**src/rtl/apb_mem_bridge.sv**
```systemverilog
// Bridges single RV32I load/store requests from the core FSM onto an APB completer.
// Define APB_TIMEOUT_EN to abort ACCESS after TIMEOUT_CYCLES cycles without pready.
module apb_mem_bridge #(
  parameter int unsigned TIMEOUT_CYCLES = 16
) (
  input  logic        clk,
  input  logic        rst,
  input  logic        mem_read_en,
  input  logic        mem_write_en,
  input  logic [31:0] addr,
  input  logic [31:0] wdata,
  input  logic [2:0]  funct3,
  output logic [31:0] rdata,
  output logic        busy,
  output logic        done,
  output logic        err,
  output logic [31:0] paddr,
  output logic [31:0] pwdata,
  output logic        psel,
  output logic        penable,
  output logic        pwrite,
  output logic [3:0]  pstrb,
  input  logic        pready,
  input  logic        pslverr,
  input  logic [31:0] prdata
);

  typedef enum logic [1:0] {StIdle, StSetup, StAccess} state_e;

  state_e      state_q, state_d;
  logic        req, req_conflict, req_legal;
  logic        size_ok, aligned;
  logic [3:0]  strb_req;
  logic [31:0] wdata_req;
  logic        timeout;

  logic [31:0] paddr_q, pwdata_q, rdata_q, rdata_ext;
  logic [3:0]  pstrb_q;
  logic        pwrite_q, done_q, err_q;
  logic [2:0]  funct3_q;
  logic [1:0]  off_q;
  logic [7:0]  lane_b;
  logic [15:0] lane_h;

  assign req          = mem_read_en ^ mem_write_en;
  assign req_conflict = mem_read_en & mem_write_en;
  assign req_legal    = req & size_ok & aligned;

  // Decode size, alignment, strobes and lane-replicated store data of the incoming request.
  always_comb begin
    size_ok   = 1'b0;
    aligned   = 1'b0;
    strb_req  = 4'b0000;
    wdata_req = wdata;
    case (funct3)
      3'b000: begin
        size_ok   = 1'b1;
        aligned   = 1'b1;
        strb_req  = 4'b0001 << addr[1:0];
        wdata_req = {4{wdata[7:0]}};
      end
      3'b001: begin
        size_ok   = 1'b1;
        aligned   = ~addr[0];
        strb_req  = 4'b0011 << addr[1:0];
        wdata_req = {2{wdata[15:0]}};
      end
      3'b010: begin
        size_ok  = 1'b1;
        aligned  = (addr[1:0] == 2'b00);
        strb_req = 4'b1111;
      end
      3'b100: begin
        size_ok = mem_read_en;
        aligned = 1'b1;
      end
      3'b101: begin
        size_ok = mem_read_en;
        aligned = ~addr[0];
      end
      default: ;
    endcase
    if (!mem_write_en) strb_req = 4'b0000;
  end

`ifdef APB_TIMEOUT_EN
  localparam int unsigned CntW = $clog2(TIMEOUT_CYCLES + 1);
  logic [CntW-1:0] cnt_q;

  always_ff @(posedge clk) begin
    if (rst || state_q != StAccess) begin
      cnt_q <= '0;
    end else if (!pready) begin
      cnt_q <= cnt_q + 1'b1;
    end
  end

  assign timeout = (state_q == StAccess) && !pready && (cnt_q == CntW'(TIMEOUT_CYCLES - 1));
`else
  // The parameter only matters when the timeout is built in.
  logic unused_timeout_cfg;
  assign unused_timeout_cfg = ^TIMEOUT_CYCLES;
  assign timeout = 1'b0;
`endif

  always_ff @(posedge clk) begin
    if (rst) begin
      state_q <= StIdle;
    end else begin
      state_q <= state_d;
    end
  end

  always_comb begin
    state_d = state_q;
    unique case (state_q)
      StIdle:   if (req_legal) state_d = StSetup;
      StSetup:  state_d = StAccess;
      StAccess: if (pready || timeout) state_d = StIdle;
      default:  state_d = StIdle;
    endcase
  end

  always_comb begin
    busy    = (state_q != StIdle);
    psel    = (state_q != StIdle);
    penable = (state_q == StAccess);
    paddr   = paddr_q;
    pwdata  = pwdata_q;
    pstrb   = pstrb_q;
    pwrite  = pwrite_q;
    rdata   = rdata_q;
    done    = done_q;
    err     = err_q;
  end

  // Load data extraction from the lane selected by the latched byte offset.
  always_comb begin
    lane_b = prdata[7:0];
    case (off_q)
      2'd1:    lane_b = prdata[15:8];
      2'd2:    lane_b = prdata[23:16];
      2'd3:    lane_b = prdata[31:24];
      default: lane_b = prdata[7:0];
    endcase
    lane_h = off_q[1] ? prdata[31:16] : prdata[15:0];
    case (funct3_q)
      3'b000:  rdata_ext = {{24{lane_b[7]}}, lane_b};
      3'b001:  rdata_ext = {{16{lane_h[15]}}, lane_h};
      3'b100:  rdata_ext = {24'd0, lane_b};
      3'b101:  rdata_ext = {16'd0, lane_h};
      default: rdata_ext = prdata;
    endcase
  end

  always_ff @(posedge clk) begin
    if (rst) begin
      paddr_q  <= '0;
      pwdata_q <= '0;
      pstrb_q  <= '0;
      pwrite_q <= 1'b0;
      funct3_q <= '0;
      off_q    <= '0;
      rdata_q  <= '0;
      done_q   <= 1'b0;
      err_q    <= 1'b0;
    end else begin
      done_q <= 1'b0;
      err_q  <= 1'b0;
      if (state_q == StIdle) begin
        if (req_conflict || (req && !req_legal)) begin
          done_q <= 1'b1;
          err_q  <= 1'b1;
        end else if (req_legal) begin
          paddr_q  <= {addr[31:2], 2'b00};
          pwdata_q <= wdata_req;
          pstrb_q  <= strb_req;
          pwrite_q <= mem_write_en;
          funct3_q <= funct3;
          off_q    <= addr[1:0];
        end
      end else if (state_q == StAccess && (pready || timeout)) begin
        done_q <= 1'b1;
        err_q  <= pready ? pslverr : 1'b1;
        if (pready && !pslverr && !pwrite_q) rdata_q <= rdata_ext;
      end
    end
  end

endmodule

```
**config.mk**
```make
export PLATFORM = ihp-sg13g2
export DESIGN_NAME = apb_mem_bridge
export DESIGN_NICKNAME = d
export VERILOG_FILES = /design/src/rtl/apb_mem_bridge.sv
export SDC_FILE = /design/constraint.sdc
export NUM_CORES = 1
export LEC_CHECK = 0
export ABC_CLOCK_PERIOD_IN_PS = 1800
export BUFFER_PORTS_ARGS = -buffer_cell sg13g2_buf_2
export CORE_MARGIN = 30
export CORE_UTILIZATION = 55
export CTS_CLUSTER_DIAMETER = 150
export DETAILED_ROUTE_END_ITERATION = 8
export GPL_ROUTABILITY_DRIVEN = 1
export PLACE_DENSITY = 0.95
export SETUP_SLACK_MARGIN = 0.5
export SKIP_LAST_GASP = 1
export SLEW_MARGIN = 20
export SYNTH_ARGS = -nofsm -noshare
export SYNTH_HDL_FRONTEND = slang
export SYNTH_SLANG_ARGS = --single-unit
```
**constraint.sdc**
```tcl
create_clock -name clk -period 1.8 [get_ports clk]
set_clock_uncertainty 0.15 [all_clocks]
set_input_delay 0.09 -clock clk [delete_from_list [all_inputs] [get_ports clk]]
set_output_delay 0.09 -clock clk [all_outputs]
set_load 0.01 [all_outputs]
```
==> results of run 1 <==
## final timing paths
path                            cells after the start  slack, ps          to
worst min-delay path                                4         50        done
worst max-delay path                                7        410  pwdata[13]
worst min register to register                      2        160   rdata[30]
worst max register to register                      7        420   rdata[20]
## layout make-up
type / count / share of cell area, %
sequential: 108 / 30.9
multi-input combinational: 431 / 29.4
timing repair buffer: 405 / 29.3
tie: 110 / 4.66
clock buffer: 17 / 4.38
inverter: 38 / 1.22
clock inverter: 4 / 0.127
## cells in the final DEF, fill, tap and decap left out, drive strengths merged
cell and count:
nand3b 2, tiehi 108, o21ai 14, buf 318, nand2b 16, a21o 12
nor2b 121, a21oi 47, nor3 22, a221oi 33, or2 4, nand4 1
nand2 24, and2 2, dlygate4sd3 104, or3 3, inv 42, nand3 3
dfrbpq 108, nor2 21, mux2 97, a22oi 9, tielo 2
## power groups by stage
stage	logic, mW	registers (mW)	clock network [mW]
after floorplan	0.413	3.43	0
after global placement	0.600	3.42	0
after detailed placement	0.615	3.43	0
after CTS	0.773	3.40	2.06
after global routing	1.01	3.41	2.20
final	0.974	3.41	2.14
## stage by stage
step / hold slack (ps) / util, % / std cells / power, mW
3_3_place_gp: 137 / 68.7 / 973 / 4.02
4_1_cts: 4.05 / 81.4 / 1099 / 6.23
2_1_floorplan: 75.2 / - / 747 / 3.84
5_1_grt: 37.1 / 85.6 / 1113 / 6.62
3_5_place_dp: 144 / 68.7 / 973 / 4.04
6_report: 46.7 / 85.6 / 1113 / 6.52
## registers in the layout, indices dropped and copies added (netlist names)
register	cells
done	1
err	1
funct3_q	3
off_q	2
paddr	30
pstrb	4
pwdata	32
pwrite	1
rdata	32
state_q	2
## tightest hold or removal path: cells and delay by family
kind	cells	cell delay [ps]
AOI/OAI and AO/OA	3	280
buffers and inverters	1	80
## repair_timing
item / in CTS / in global routing
gates resized for setup: 29 / 73
setup buffers: 2 / 13
hold endpoints to repair: 102 / 1
pin swaps: 5 / 24
hold buffers: 103 / 1
setup endpoints to repair: 95 / 106
## kinds of logic (layout without fill, tap and decap cells)
family | Yosys count | in the layout
AOI/OAI and AO/OA | 115 | 115
muxes | 97 | 97
other | 2 | 110
and+or+nand+nor | 219 | 219
DFF | 108 | 108
buffers and inverters | 98 | 464
## per-layer routing
metal | track usage [%] | vias to the layer above | part of all wire, %
Metal1 | - | 3101 | -
Metal2 | 32.0 | 3643 | 49
Metal3 | 16.6 | 700 | 38
Metal4 | 1.40 | 8 | 13
Metal5 | 0 | - | 0.050
## Yosys cell counts, types with 2 or more instances
| cell | number |
|---|---|
| buf_16 | 8 |
| nand2_1 | 24 |
| dfrbpq_1 | 108 |
| and2_1 | 2 |
| nor3_1 | 21 |
| nor2_1 | 20 |
| nand2b_1 | 16 |
| buf_1 | 28 |
| buf_2 | 14 |
| mux2_1 | 97 |
| buf_4 | 9 |
| a221oi_1 | 33 |
| a21oi_1 | 46 |
| nand3_1 | 3 |
| or2_1 | 4 |
| or3_1 | 3 |
| inv_1 | 38 |
| a22oi_1 | 9 |
| nor2b_1 | 120 |
| nand3b_1 | 2 |
| o21ai_1 | 14 |
| a21o_1 | 11 |
==> key figures, run 1 <==
Run status
  • Status: complete, but fails checks
  • Violated checks: max-fanout violations

Clock network
  • Total CTS buffers: 17
  • CTS tree: built
  • H-tree levels: 4
  • Sink Count: 108
  • CTS max path bufs: 2
  • Worst skew pair latency: 290 ps
  • CTS root buf: buf_8
  • CTS clk-pin slew, worst paths: 30 ps

Worst setup path
  • Top delay family on crit path: buffers and inverters
  • R2R Path Start: off_q[1]
  • Worst Path Arrival: 1420 ps
  • Crit-path slowest cell: dlygate4sd3_1
  • CP Cell Sequence: buf_2, buf_1, nor3_2, nand2b_1, a21oi_1, dlygate4sd3_1, mux2_1
  • Setup CP Type: primary input to register
  • Req. time, crit path: 1830 ps
  • CP endpoint kind: register
  • Crit start category: primary input
  • Crit Path Max Fanout: 7
  • Critical path's largest stage delay: 390 ps
  • Crit path buffers/inverters: 3
  • CP Launch Point: funct3[0]

Cells and area
  • Design Area, Final: 0.0171 mm^2
  • Multi-input gate area: 0.00504 mm^2
  • FF/Latch Area: 0.00530 mm^2
  • Share of cells above drive strength 1: 25.2%
  • Area grow syn2layout: 50.9%
  • Layout Nets: 1216
  • Fillers: 542
  • # diodes: 0

Run
  • Max-cap violations: 0

Timing
  • Max-slew violations: 0
  • RSZ-0062 raised after global routing: yes
  • Final setup fails: 0
  • Setup slack after layout: 410 ps
  • Final Hold Viols: 0
  • Maximum clock frequency: 0.720 GHz
  • Crit path time final: 1390 ps
  • Crit share post-route: 77.2%
  • Slew @ Worst Pin: 317 ps
  • Relative slew margins: 87.4%
  • Final setup TNS: 0 ps
  • Max-fanout violation count: 1

Routing
  • WL Metal2: 22400 um
  • Via count: 7452
  • Detailed Routing Iterations Pass 1: 5
  • Metal3 wire len: 17500 um
  • DR iter-0 viols: 943
  • DR DRC count: 0
  • Via-per-instance ratio: 6.70
  • Final ANT Viol Nets: 0
  • Routed Metal4 length: 5830 um
  • Routed len/inst: 41.1 um
  • Final WL: 45700 um

GRT
  • Initial antenna violation count: 0
  • Gr usage total: 12.0%
  • First-pass GRT wire length: 55300 um
  • Largest net degree at the start of global routing: 17
  • Vias in the first global route: 6652
  • Remaining global-route overflow: 0

Floorplanning
  • IO Pins: 211
  • Well Taps: 0
  • Row cnt: 37
  • Die Area: 0.0415 mm^2
  • Core box area: 0.0200 mm^2
  • Die height: 204 um
  • Die X: 204 um
  • Effective utilization at floorplan: 56.7%

Synthesis
  • Sequential fraction of the synthesis area: 46.6%
  • Simple-Gate Fraction of Synth Area: 17.1%
  • Post-synthesis compound-gate area fraction: 11.4%
  • Mapped Cells: 639
  • Xor/xnor share of the synthesized area: 0%
  • Largest family of logic cells by synthesized area: simple AND/OR/NAND/NOR gates
  • Synth area leader: dfrbpq_1
  • Mux cell area share after synthesis: 15.5%
  • Ys Warns: 1
  • Synth top area cells: dfrbpq_1, mux2_1, nor2b_1
  • Syn Std Cell Area: 0.0113 mm^2
  • Top FF cell, synth: dfrbpq_1
  • Number of synthesized register bits: 108
  • Synth unique cells: 31
  • Top cell type's share of synthesized area: 46.6%
  • Syn avg cell area: 17.8 um^2

Hold path
  • Hold WC Path Type: primary input to register
  • Hold Crit Start: funct3[2]

Power
  • Switching power: 1.30 mW
  • Peak supply drop: 9300 uV
  • Switching Share: 19.9%
  • Sequential share of power: 52.3%
  • Cell Pwr Density: 381 mW/mm^2
  • LEAKAGE: 376 nW
  • Logic gate share of total power: 14.9%
  • Clk pwr share: 32.8%
  • Internal power: 5.22 mW

Placed design
  • Gpl congestion: 0.601
  • Dpl cell area: 0.0137 mm^2
  • Port Buffer Count: 208
  • DP HPWL: 24500 um
  • Placement Setup Slack: 341 ps
Power figures use the tool's default switching activity.
==> run 2: changes to the inputs <==
- ABC_AREA: not set -> 1
- ABC_CLOCK_PERIOD_IN_PS: 1800 -> 1260
- CORE_UTILIZATION: 55 -> 48
- PLACE_DENSITY: 0.95 -> 0.9
- clock period: 1.8 -> 1.26 ns (I/O delays scaled with it)
==> run 2 against run 1 <==
Net effect: total power increased by 65%; utilization increased by 10 points; clock power increased by 52%; sequential share of layout area decreased by 5.3 points; design area increased by 24%; critical endpoint is now paddr[24]; count of clock-buffer cells in the layout increased by 10; register-to-register slack got worse by 630 ps; synthesized area decreased by 4.0%; non-clock buffer count increased by 165; first-iteration DRC count increased by 60%; the run ends with negative hold slack, max-fanout violations, negative setup slack unresolved.
==> key figures, run 2 <==
Synthesis
  • Synth top area cells: dfrbpq_1, nor2_1, nand2_1
  • Top FF cell, synth: dfrbpq_1
  • Mapped Cells: 777 (+22%)
  • Synth unique cells: 26 (-16%)
  • Top-count cell post-synth: nor2_1
  • Syn Std Cell Area: 0.0109 mm^2 (-4.0%)
  • Ys Warns: 1 (unchanged)
  • Number of synthesized register bits: 108 (unchanged)
  • Synth area leader: dfrbpq_1
  • Synth cell count leaders: nor2_1, dfrbpq_1, nand2_1
  • Syn avg cell area: 14.0 um^2 (-21%)
  • Top cell type's share of synthesized area: 48.6% (+1.9 points)
  • Sequential fraction of the synthesis area: 48.6% (+1.9 points)

Timing
  • Max-slew violations: 0 (unchanged)
  • Maximum clock frequency: 0.678 GHz
  • Max-fanout violation count: 1 (unchanged)
  • Hold WS: -103 ps (-149 ps)
  • Crit share post-route: 117%
  • RSZ-0062 raised after global routing: yes
  • Slew @ Worst Pin: 312 ps (-5.00 ps)
  • Relative slew margins: 87.6% (+0.20 points)
  • Final Hold Viols: 9 (+9)
  • Setup slack after layout: -215 ps (-626 ps)
  • Final setup fails: 102 (+102)
  • Crit path time final: 1480 ps

Cells and area
  • Layout Nets: 1520 (+25%)
  • Fillers: 322 (-41%)
  • FF/Latch Area: 0.00544 mm^2 (+2.7%)
  • Area grow syn2layout: 94.4%
  • Multi-input gate area: 0.00528 mm^2 (+4.8%)
  • Post-Layout Cell Count: 1427 (+28%)
  • Design Area, Final: 0.0212 mm^2 (+24%)
  • # diodes: 0 (unchanged)
  • Share of cells above drive strength 1: 42.7% (+17 points)
  • Most common cell after layout, fill and taps aside: buf_1
  • Most frequent cells in the layout: buf_1, buf_2, nor2_2, buf_8, tiehi

GRT
  • Initial antenna violation count: 0 (unchanged)
  • First-pass GRT wire length: 67800 um (+23%)
  • Gr usage total: 14.0% (+1.9 points)
  • Vias in the first global route: 8156 (+23%)
  • Largest net degree at the start of global routing: 17 (unchanged)
  • Remaining global-route overflow: 0 (unchanged)

Routing
  • Final ANT Viol Nets: 0 (unchanged)
  • DR iter-0 viols: 1507 (+60%)
  • Detailed Routing Iterations Pass 1: 5 (unchanged)
  • Via count: 9681 (+30%)
  • DR DRC count: 0 (unchanged)
  • Final WL: 60400 um (+32%)
  • Via-per-instance ratio: 6.78 (+1.3%)
  • Routed len/inst: 42.3 um (+3.1%)

Clock network
  • CTS tree: built
  • Post-CTS Hold Fix Bufs: 84 (-18%)
  • H-tree levels: 4 (unchanged)
  • CTS clk-pin slew, worst paths: 30 ps (about the same)
  • CTS max path bufs: 2 (unchanged)
  • CTS root buf: buf_8
  • Worst skew pair latency: 310 ps (+20 ps)
  • Total CTS buffers: 17 (unchanged)
  • Sink Count: 108 (unchanged)

Power
  • Peak supply drop: 25400 uV (+170%)
  • LEAKAGE: 394 nW (+4.8%)
  • Cell Pwr Density: 507 mW/mm^2 (+33%)
  • Total power: 10.7 mW (+65%)

Run status
  • Status: complete, but fails checks
  • Violated checks: negative hold slack, max-fanout violations, negative setup slack

Floorplanning
  • Well Taps: 0 (unchanged)
  • Row cnt: 39 (+5.4%)
  • IO Pins: 211 (unchanged)
  • Core box area: 0.0221 mm^2 (+11%)
  • Effective utilization at floorplan: 49.2% (-7.5 points)
  • Die height: 211 um (+3.5%)
  • Die Area: 0.0444 mm^2 (+7.0%)
  • Die X: 211 um (+3.5%)

Worst setup path
  • Req. time, crit path: 1280 ps (-550 ps)
  • Crit start category: primary input
  • Worst Path Arrival: 1490 ps (+70 ps)
  • CP endpoint kind: register
  • Crit Path Max Fanout: 8 (+1)
  • Setup CP Type: primary input to register

Run
  • Max-cap violations: 0 (unchanged)

Placed design
  • Dpl cell area: 0.0148 mm^2 (+7.3%)
  • Placed cells: 1155 (+19%)
  • Gpl congestion: 0.581 (-3.2%)
  • DP HPWL: 25900 um (+6.0%)
  • Port Buffer Count: 208 (unchanged)

Hold path
  • Hold WC Path Type: primary input to register
run 2: cell count changes after synthesis, sizes merged, moves of 6 or more:
| cell | previous run | this run |
|---|---|---|
| nor2 | 21 | 178 |
| nor2b | 121 | 18 |
| mux2 | 97 | 0 |
| nand3 | 3 | 76 |
| nand2 | 24 | 96 |
| o21ai | 14 | 59 |
| inv | 38 | 73 |
| a221oi | 33 | 8 |
| nand2b | 16 | 2 |
| a21oi | 47 | 58 |
| a22oi | 9 | 0 |
| nor3 | 22 | 28 |
run 2: cell type report:
class	count	area share (%)
Tie cell	110	3.77
Clock inverter	4	0.103
Timing Repair Buffer	570	39.5
Sequential cell	108	25.7
Inverter	73	2.12
Multi-Input combinational cell	535	24.9
Clock buffer	27	3.88
run 2: repair_timing:
action                                 4_1_cts  5_1_grt
pin swaps                                   83       45
setup buffers                              100       57
resized for setup                          231      146
setup endpoints to repair                  212      212
endpoints found under the hold margin       99       10
run 2: cells by family after synthesis:
group | share of synthesized area, %
flops | 48.6
compound gates | 11.9
buf+inv | 9.41
simple gates | 30.1
other cells | 0.133
run 2: worst paths after layout:
check	from	endpoint	slack (ps)	cells after the start
setup / recovery	mem_write_en	paddr[24]	-220	12
hold reg to reg	pstrb[1]	pstrb[1]	180	2
setup reg to reg	state_q[1]	paddr[24]	-210	11
hold / removal	prdata[11]	rdata[11]	-100	3
run 2: through the flow:
| stage | utilization (%) | setup TNS, ps | hold WS (ps) | setup slack, ps |
|---|---|---|---|---|
| 6_report | 95.6 | -12730 | -103 | -215 |
| 5_1_grt | 95.6 | -17000 | -117 | -255 |
| 4_1_cts | 89.2 | 0 | -120 | 35.2 |
| 3_5_place_dp | 66.6 | -5730 | 106 | -199 |
| 3_3_place_gp | 66.5 | -318 | 104 | -39.5 |
| 2_1_floorplan | - | -667 | 20.3 | -62.8 |
run 2: metal layers:
layer | vias to the layer above | track usage [%] | routed length [um]
Metal4 | 30 | 3.88 | 12800
Metal3 | 1225 | 17.6 | 20300
Metal2 | 4660 | 37.0 | 27200
Metal1 | 3766 | - | -
Metal5 | - | 0 | 68
run 2: critical path, cell delays in order:
cell and delay, ps:
buf_2 60, dlygate4sd3_1 400, inv_2 100, a21oi_2 100, buf_1 120, nand3_1 110
buf_4 140, inv_8 60, buf_16 100, buf_16 80, nor2_2 40, nor2_2 100
run 2: report_power, final:
group,switching (mW),internal [mW]
clock,1.24,2.01
combinational,1.15,1.31
sequential,0.119,4.91
==> run 3: changes to the inputs <==
- ABC_CLOCK_PERIOD_IN_PS: 1260 -> 1300
- clock period: 1.26 -> 1.3 ns (I/O delays scaled with it)
==> run 3 against run 2 <==
Net effect: the run ends with max-fanout violations, negative setup slack unresolved; critical path type is now register to register; count of clock-buffer cells in the layout is 1 lower; sequential power shrank 3%; via count is 0.68% lower; worst setup slack better by 64 ps; utilization down 0.21 points; die area stayed put; clock power shrank 4%; flip-flop and latch count is the same; cell count about the same; critical path depth shrank 5.
==> key figures, run 3 (same netlist as run 2, synthesis figures left out) <==
Run status
  • Status: complete, but fails checks
  • Violated checks: max-fanout violations, negative setup slack

Worst setup path
  • Crit Path Max Fanout: 8 (unchanged)
  • CP Launch Point: funct3_q[1]
  • Worst Path Arrival: 1470 ps (-20 ps)
  • Crit start category: register
  • Reg2Reg Depth: 7 (-4)
  • R2R setup slack: -150 ps (+60 ps)
  • R2R Path Start: funct3_q[1]
  • CP endpoint kind: register
  • CP endpoint: rdata[30]
  • Crit-path slowest cell: dfrbpq_1
  • CP Cell Sequence: inv_2, nand2_2, nor4_2, buf_2, buf_8, nor3_2, nor2_2
  • Setup CP Type: register to register
  • Critical path's largest stage delay: 300 ps (-100 ps)
  • Req. time, crit path: 1320 ps (+40 ps)
  • RR Endpoint: rdata[30]

Timing
  • Final Hold Viols: 0 (-9)
  • Maximum clock frequency: 0.689 GHz
  • RSZ-0062 raised after global routing: yes
  • Crit share post-route: 112%
  • Max-fanout violation count: 1 (unchanged)
  • Setup slack after layout: -151 ps (+64.0 ps)
  • Final setup fails: 65 (-36%)
  • Hold WS: 16.5 ps (+119 ps)
  • Relative slew margins: 87.8% (+0.20 points)
  • Slew @ Worst Pin: 307 ps (-5.13 ps)
  • Final setup TNS: -3410 ps (+9320 ps)
  • Crit path time final: 1450 ps
  • Max-slew violations: 0 (unchanged)

Floorplanning
  • Core box area: 0.0221 mm^2 (unchanged)
  • Effective utilization at floorplan: 49.2% (unchanged)
  • Die Area: 0.0444 mm^2 (unchanged)
  • IO Pins: 211 (unchanged)
  • Die X: 211 um (unchanged)
  • Well Taps: 0 (unchanged)
  • Row cnt: 39 (unchanged)
  • Die height: 211 um (unchanged)

Clock network
  • CTS max path bufs: 2 (unchanged)
  • CTS root buf: buf_8
  • Worst skew pair latency: 310 ps (about the same)
  • CTS clk-pin slew, worst paths: 30 ps (about the same)
  • Sink Count: 108 (unchanged)
  • CTS tree: built
  • Total CTS buffers: 17 (unchanged)
  • H-tree levels: 4 (unchanged)

Cells and area
  • Most common cell after layout, fill and taps aside: buf_1
  • Layout Nets: 1522 (+0.13%)
  • Share of cells above drive strength 1: 43.1% (+0.32 points)
  • Fillers: 350 (+8.7%)
  • Final core occ: 95.4% (-0.21 points)
  • Most frequent cells in the layout: buf_1, buf_2, nor2_2, buf_8, tiehi
  • # diodes: 0 (unchanged)
  • Area grow syn2layout: 93.9%

Power
  • Sequential share of power: 47.3% (+0.5 points)
  • Switching Share: 23.3% (-0.12 points)
  • Total power: 10.3 mW (-4.0%)
  • Logic gate share of total power: 22.3% (-0.7 points)
  • Peak supply drop: 10000 uV (-60%)
  • Cell Pwr Density: 488 mW/mm^2 (-3.8%)
  • Switching power: 2.40 mW (-4.5%)
  • Internal power: 7.91 mW (-3.9%)
  • LEAKAGE: 391 nW (-0.83%)
  • Clk pwr share: 30.4% (about the same)

GRT
  • Initial antenna violation count: 0 (unchanged)
  • First-pass GRT wire length: 68400 um (+0.86%)
  • Largest net degree at the start of global routing: 17 (unchanged)
  • Vias in the first global route: 8078 (-0.96%)
  • Gr usage total: 14.1% (+0.11 points)
  • Remaining global-route overflow: 0 (unchanged)

Routing
  • Via-per-instance ratio: 6.73 (-0.75%)
  • Final ANT Viol Nets: 0 (unchanged)
  • DR iter-0 viols: 1373 (-8.9%)
  • DR DRC count: 0 (unchanged)
  • Final WL: 59300 um (-1.8%)
  • Detailed Routing Iterations Pass 1: 6 (+1)
  • Via count: 9615 (-0.68%)
  • Routed len/inst: 41.5 um (-1.8%)

Hold path
  • Hold WC Path Type: primary input to register
  • Hold Crit Depth: 4 (+1)

Placed design
  • Port Buffer Count: 208 (unchanged)
  • Gpl congestion: 0.585 (+0.55%)
  • DP HPWL: 25300 um (-2.5%)

Run
  • Max-cap violations: 0 (unchanged)
-- run 3: final cells by class --
cell class                 count  area, um^2  area share (%)
multi-input combinational    535        5290            25.0
sequential                   108        5450            25.8
timing repair buffer         572        8310            39.3
tie                          110         798            3.78
clock buffer                  26         815            3.85
inverter                      73         441            2.09
clock inverter                 4        21.8           0.103
-- run 3: how the worst min path moves through the flow --
stage                       from       end
after detailed placement     rst  pstrb[2]
after global placement       rst  pstrb[3]
final                        rst  off_q[0]
after global routing         rst  off_q[0]
after floorplan           pready      done
after CTS                 pready      done
-- run 3: power groups by stage --
stage	logic [mW]	clock network (mW)	registers, mW
after global placement	1.05	0	4.83
after detailed placement	1.07	0	4.84
after CTS	1.72	2.96	4.84
after floorplan	0.651	0	4.85
final	2.30	3.13	4.88
after global routing	2.37	3.23	4.89
-- run 3: layer usage --
metal / global-route usage, % / wire (um)
Metal2: 37.7 / 26300
Metal3: 17.5 / 20400
Metal4: 3.82 / 12500
Metal5: 0 / 188
-- run 3: worst max-delay path: cells and delay by family, from the launching register on --
kind                   cells  cell delay, ps
DFF                        1             300
and+or+nand+nor            4             490
buffers and inverters      3             370
-- run 3: per-stage QoR --
| stage | std cells | worst slack, ps | instance area, um^2 |
|---|---|---|---|
| 2_1_floorplan | 885 | -22.8 | 12400 |
| 3_3_place_gp | 1133 | 12.2 | 14400 |
| 3_5_place_dp | 1133 | -70.7 | 14400 |
| 4_1_cts | 1364 | 88.3 | 19500 |
| 5_1_grt | 1428 | -227 | 21100 |
| 6_report | 1428 | -151 | 21100 |
-- run 3: timing repair --
action                                  4_1_cts  5_1_grt
endpoints found under the setup margin      212      212
hold buffers                                 95        1
setup buffers                               106       63
gates resized for setup                     239      149
pin swaps                                    19       29
hold endpoints to repair                     97        6
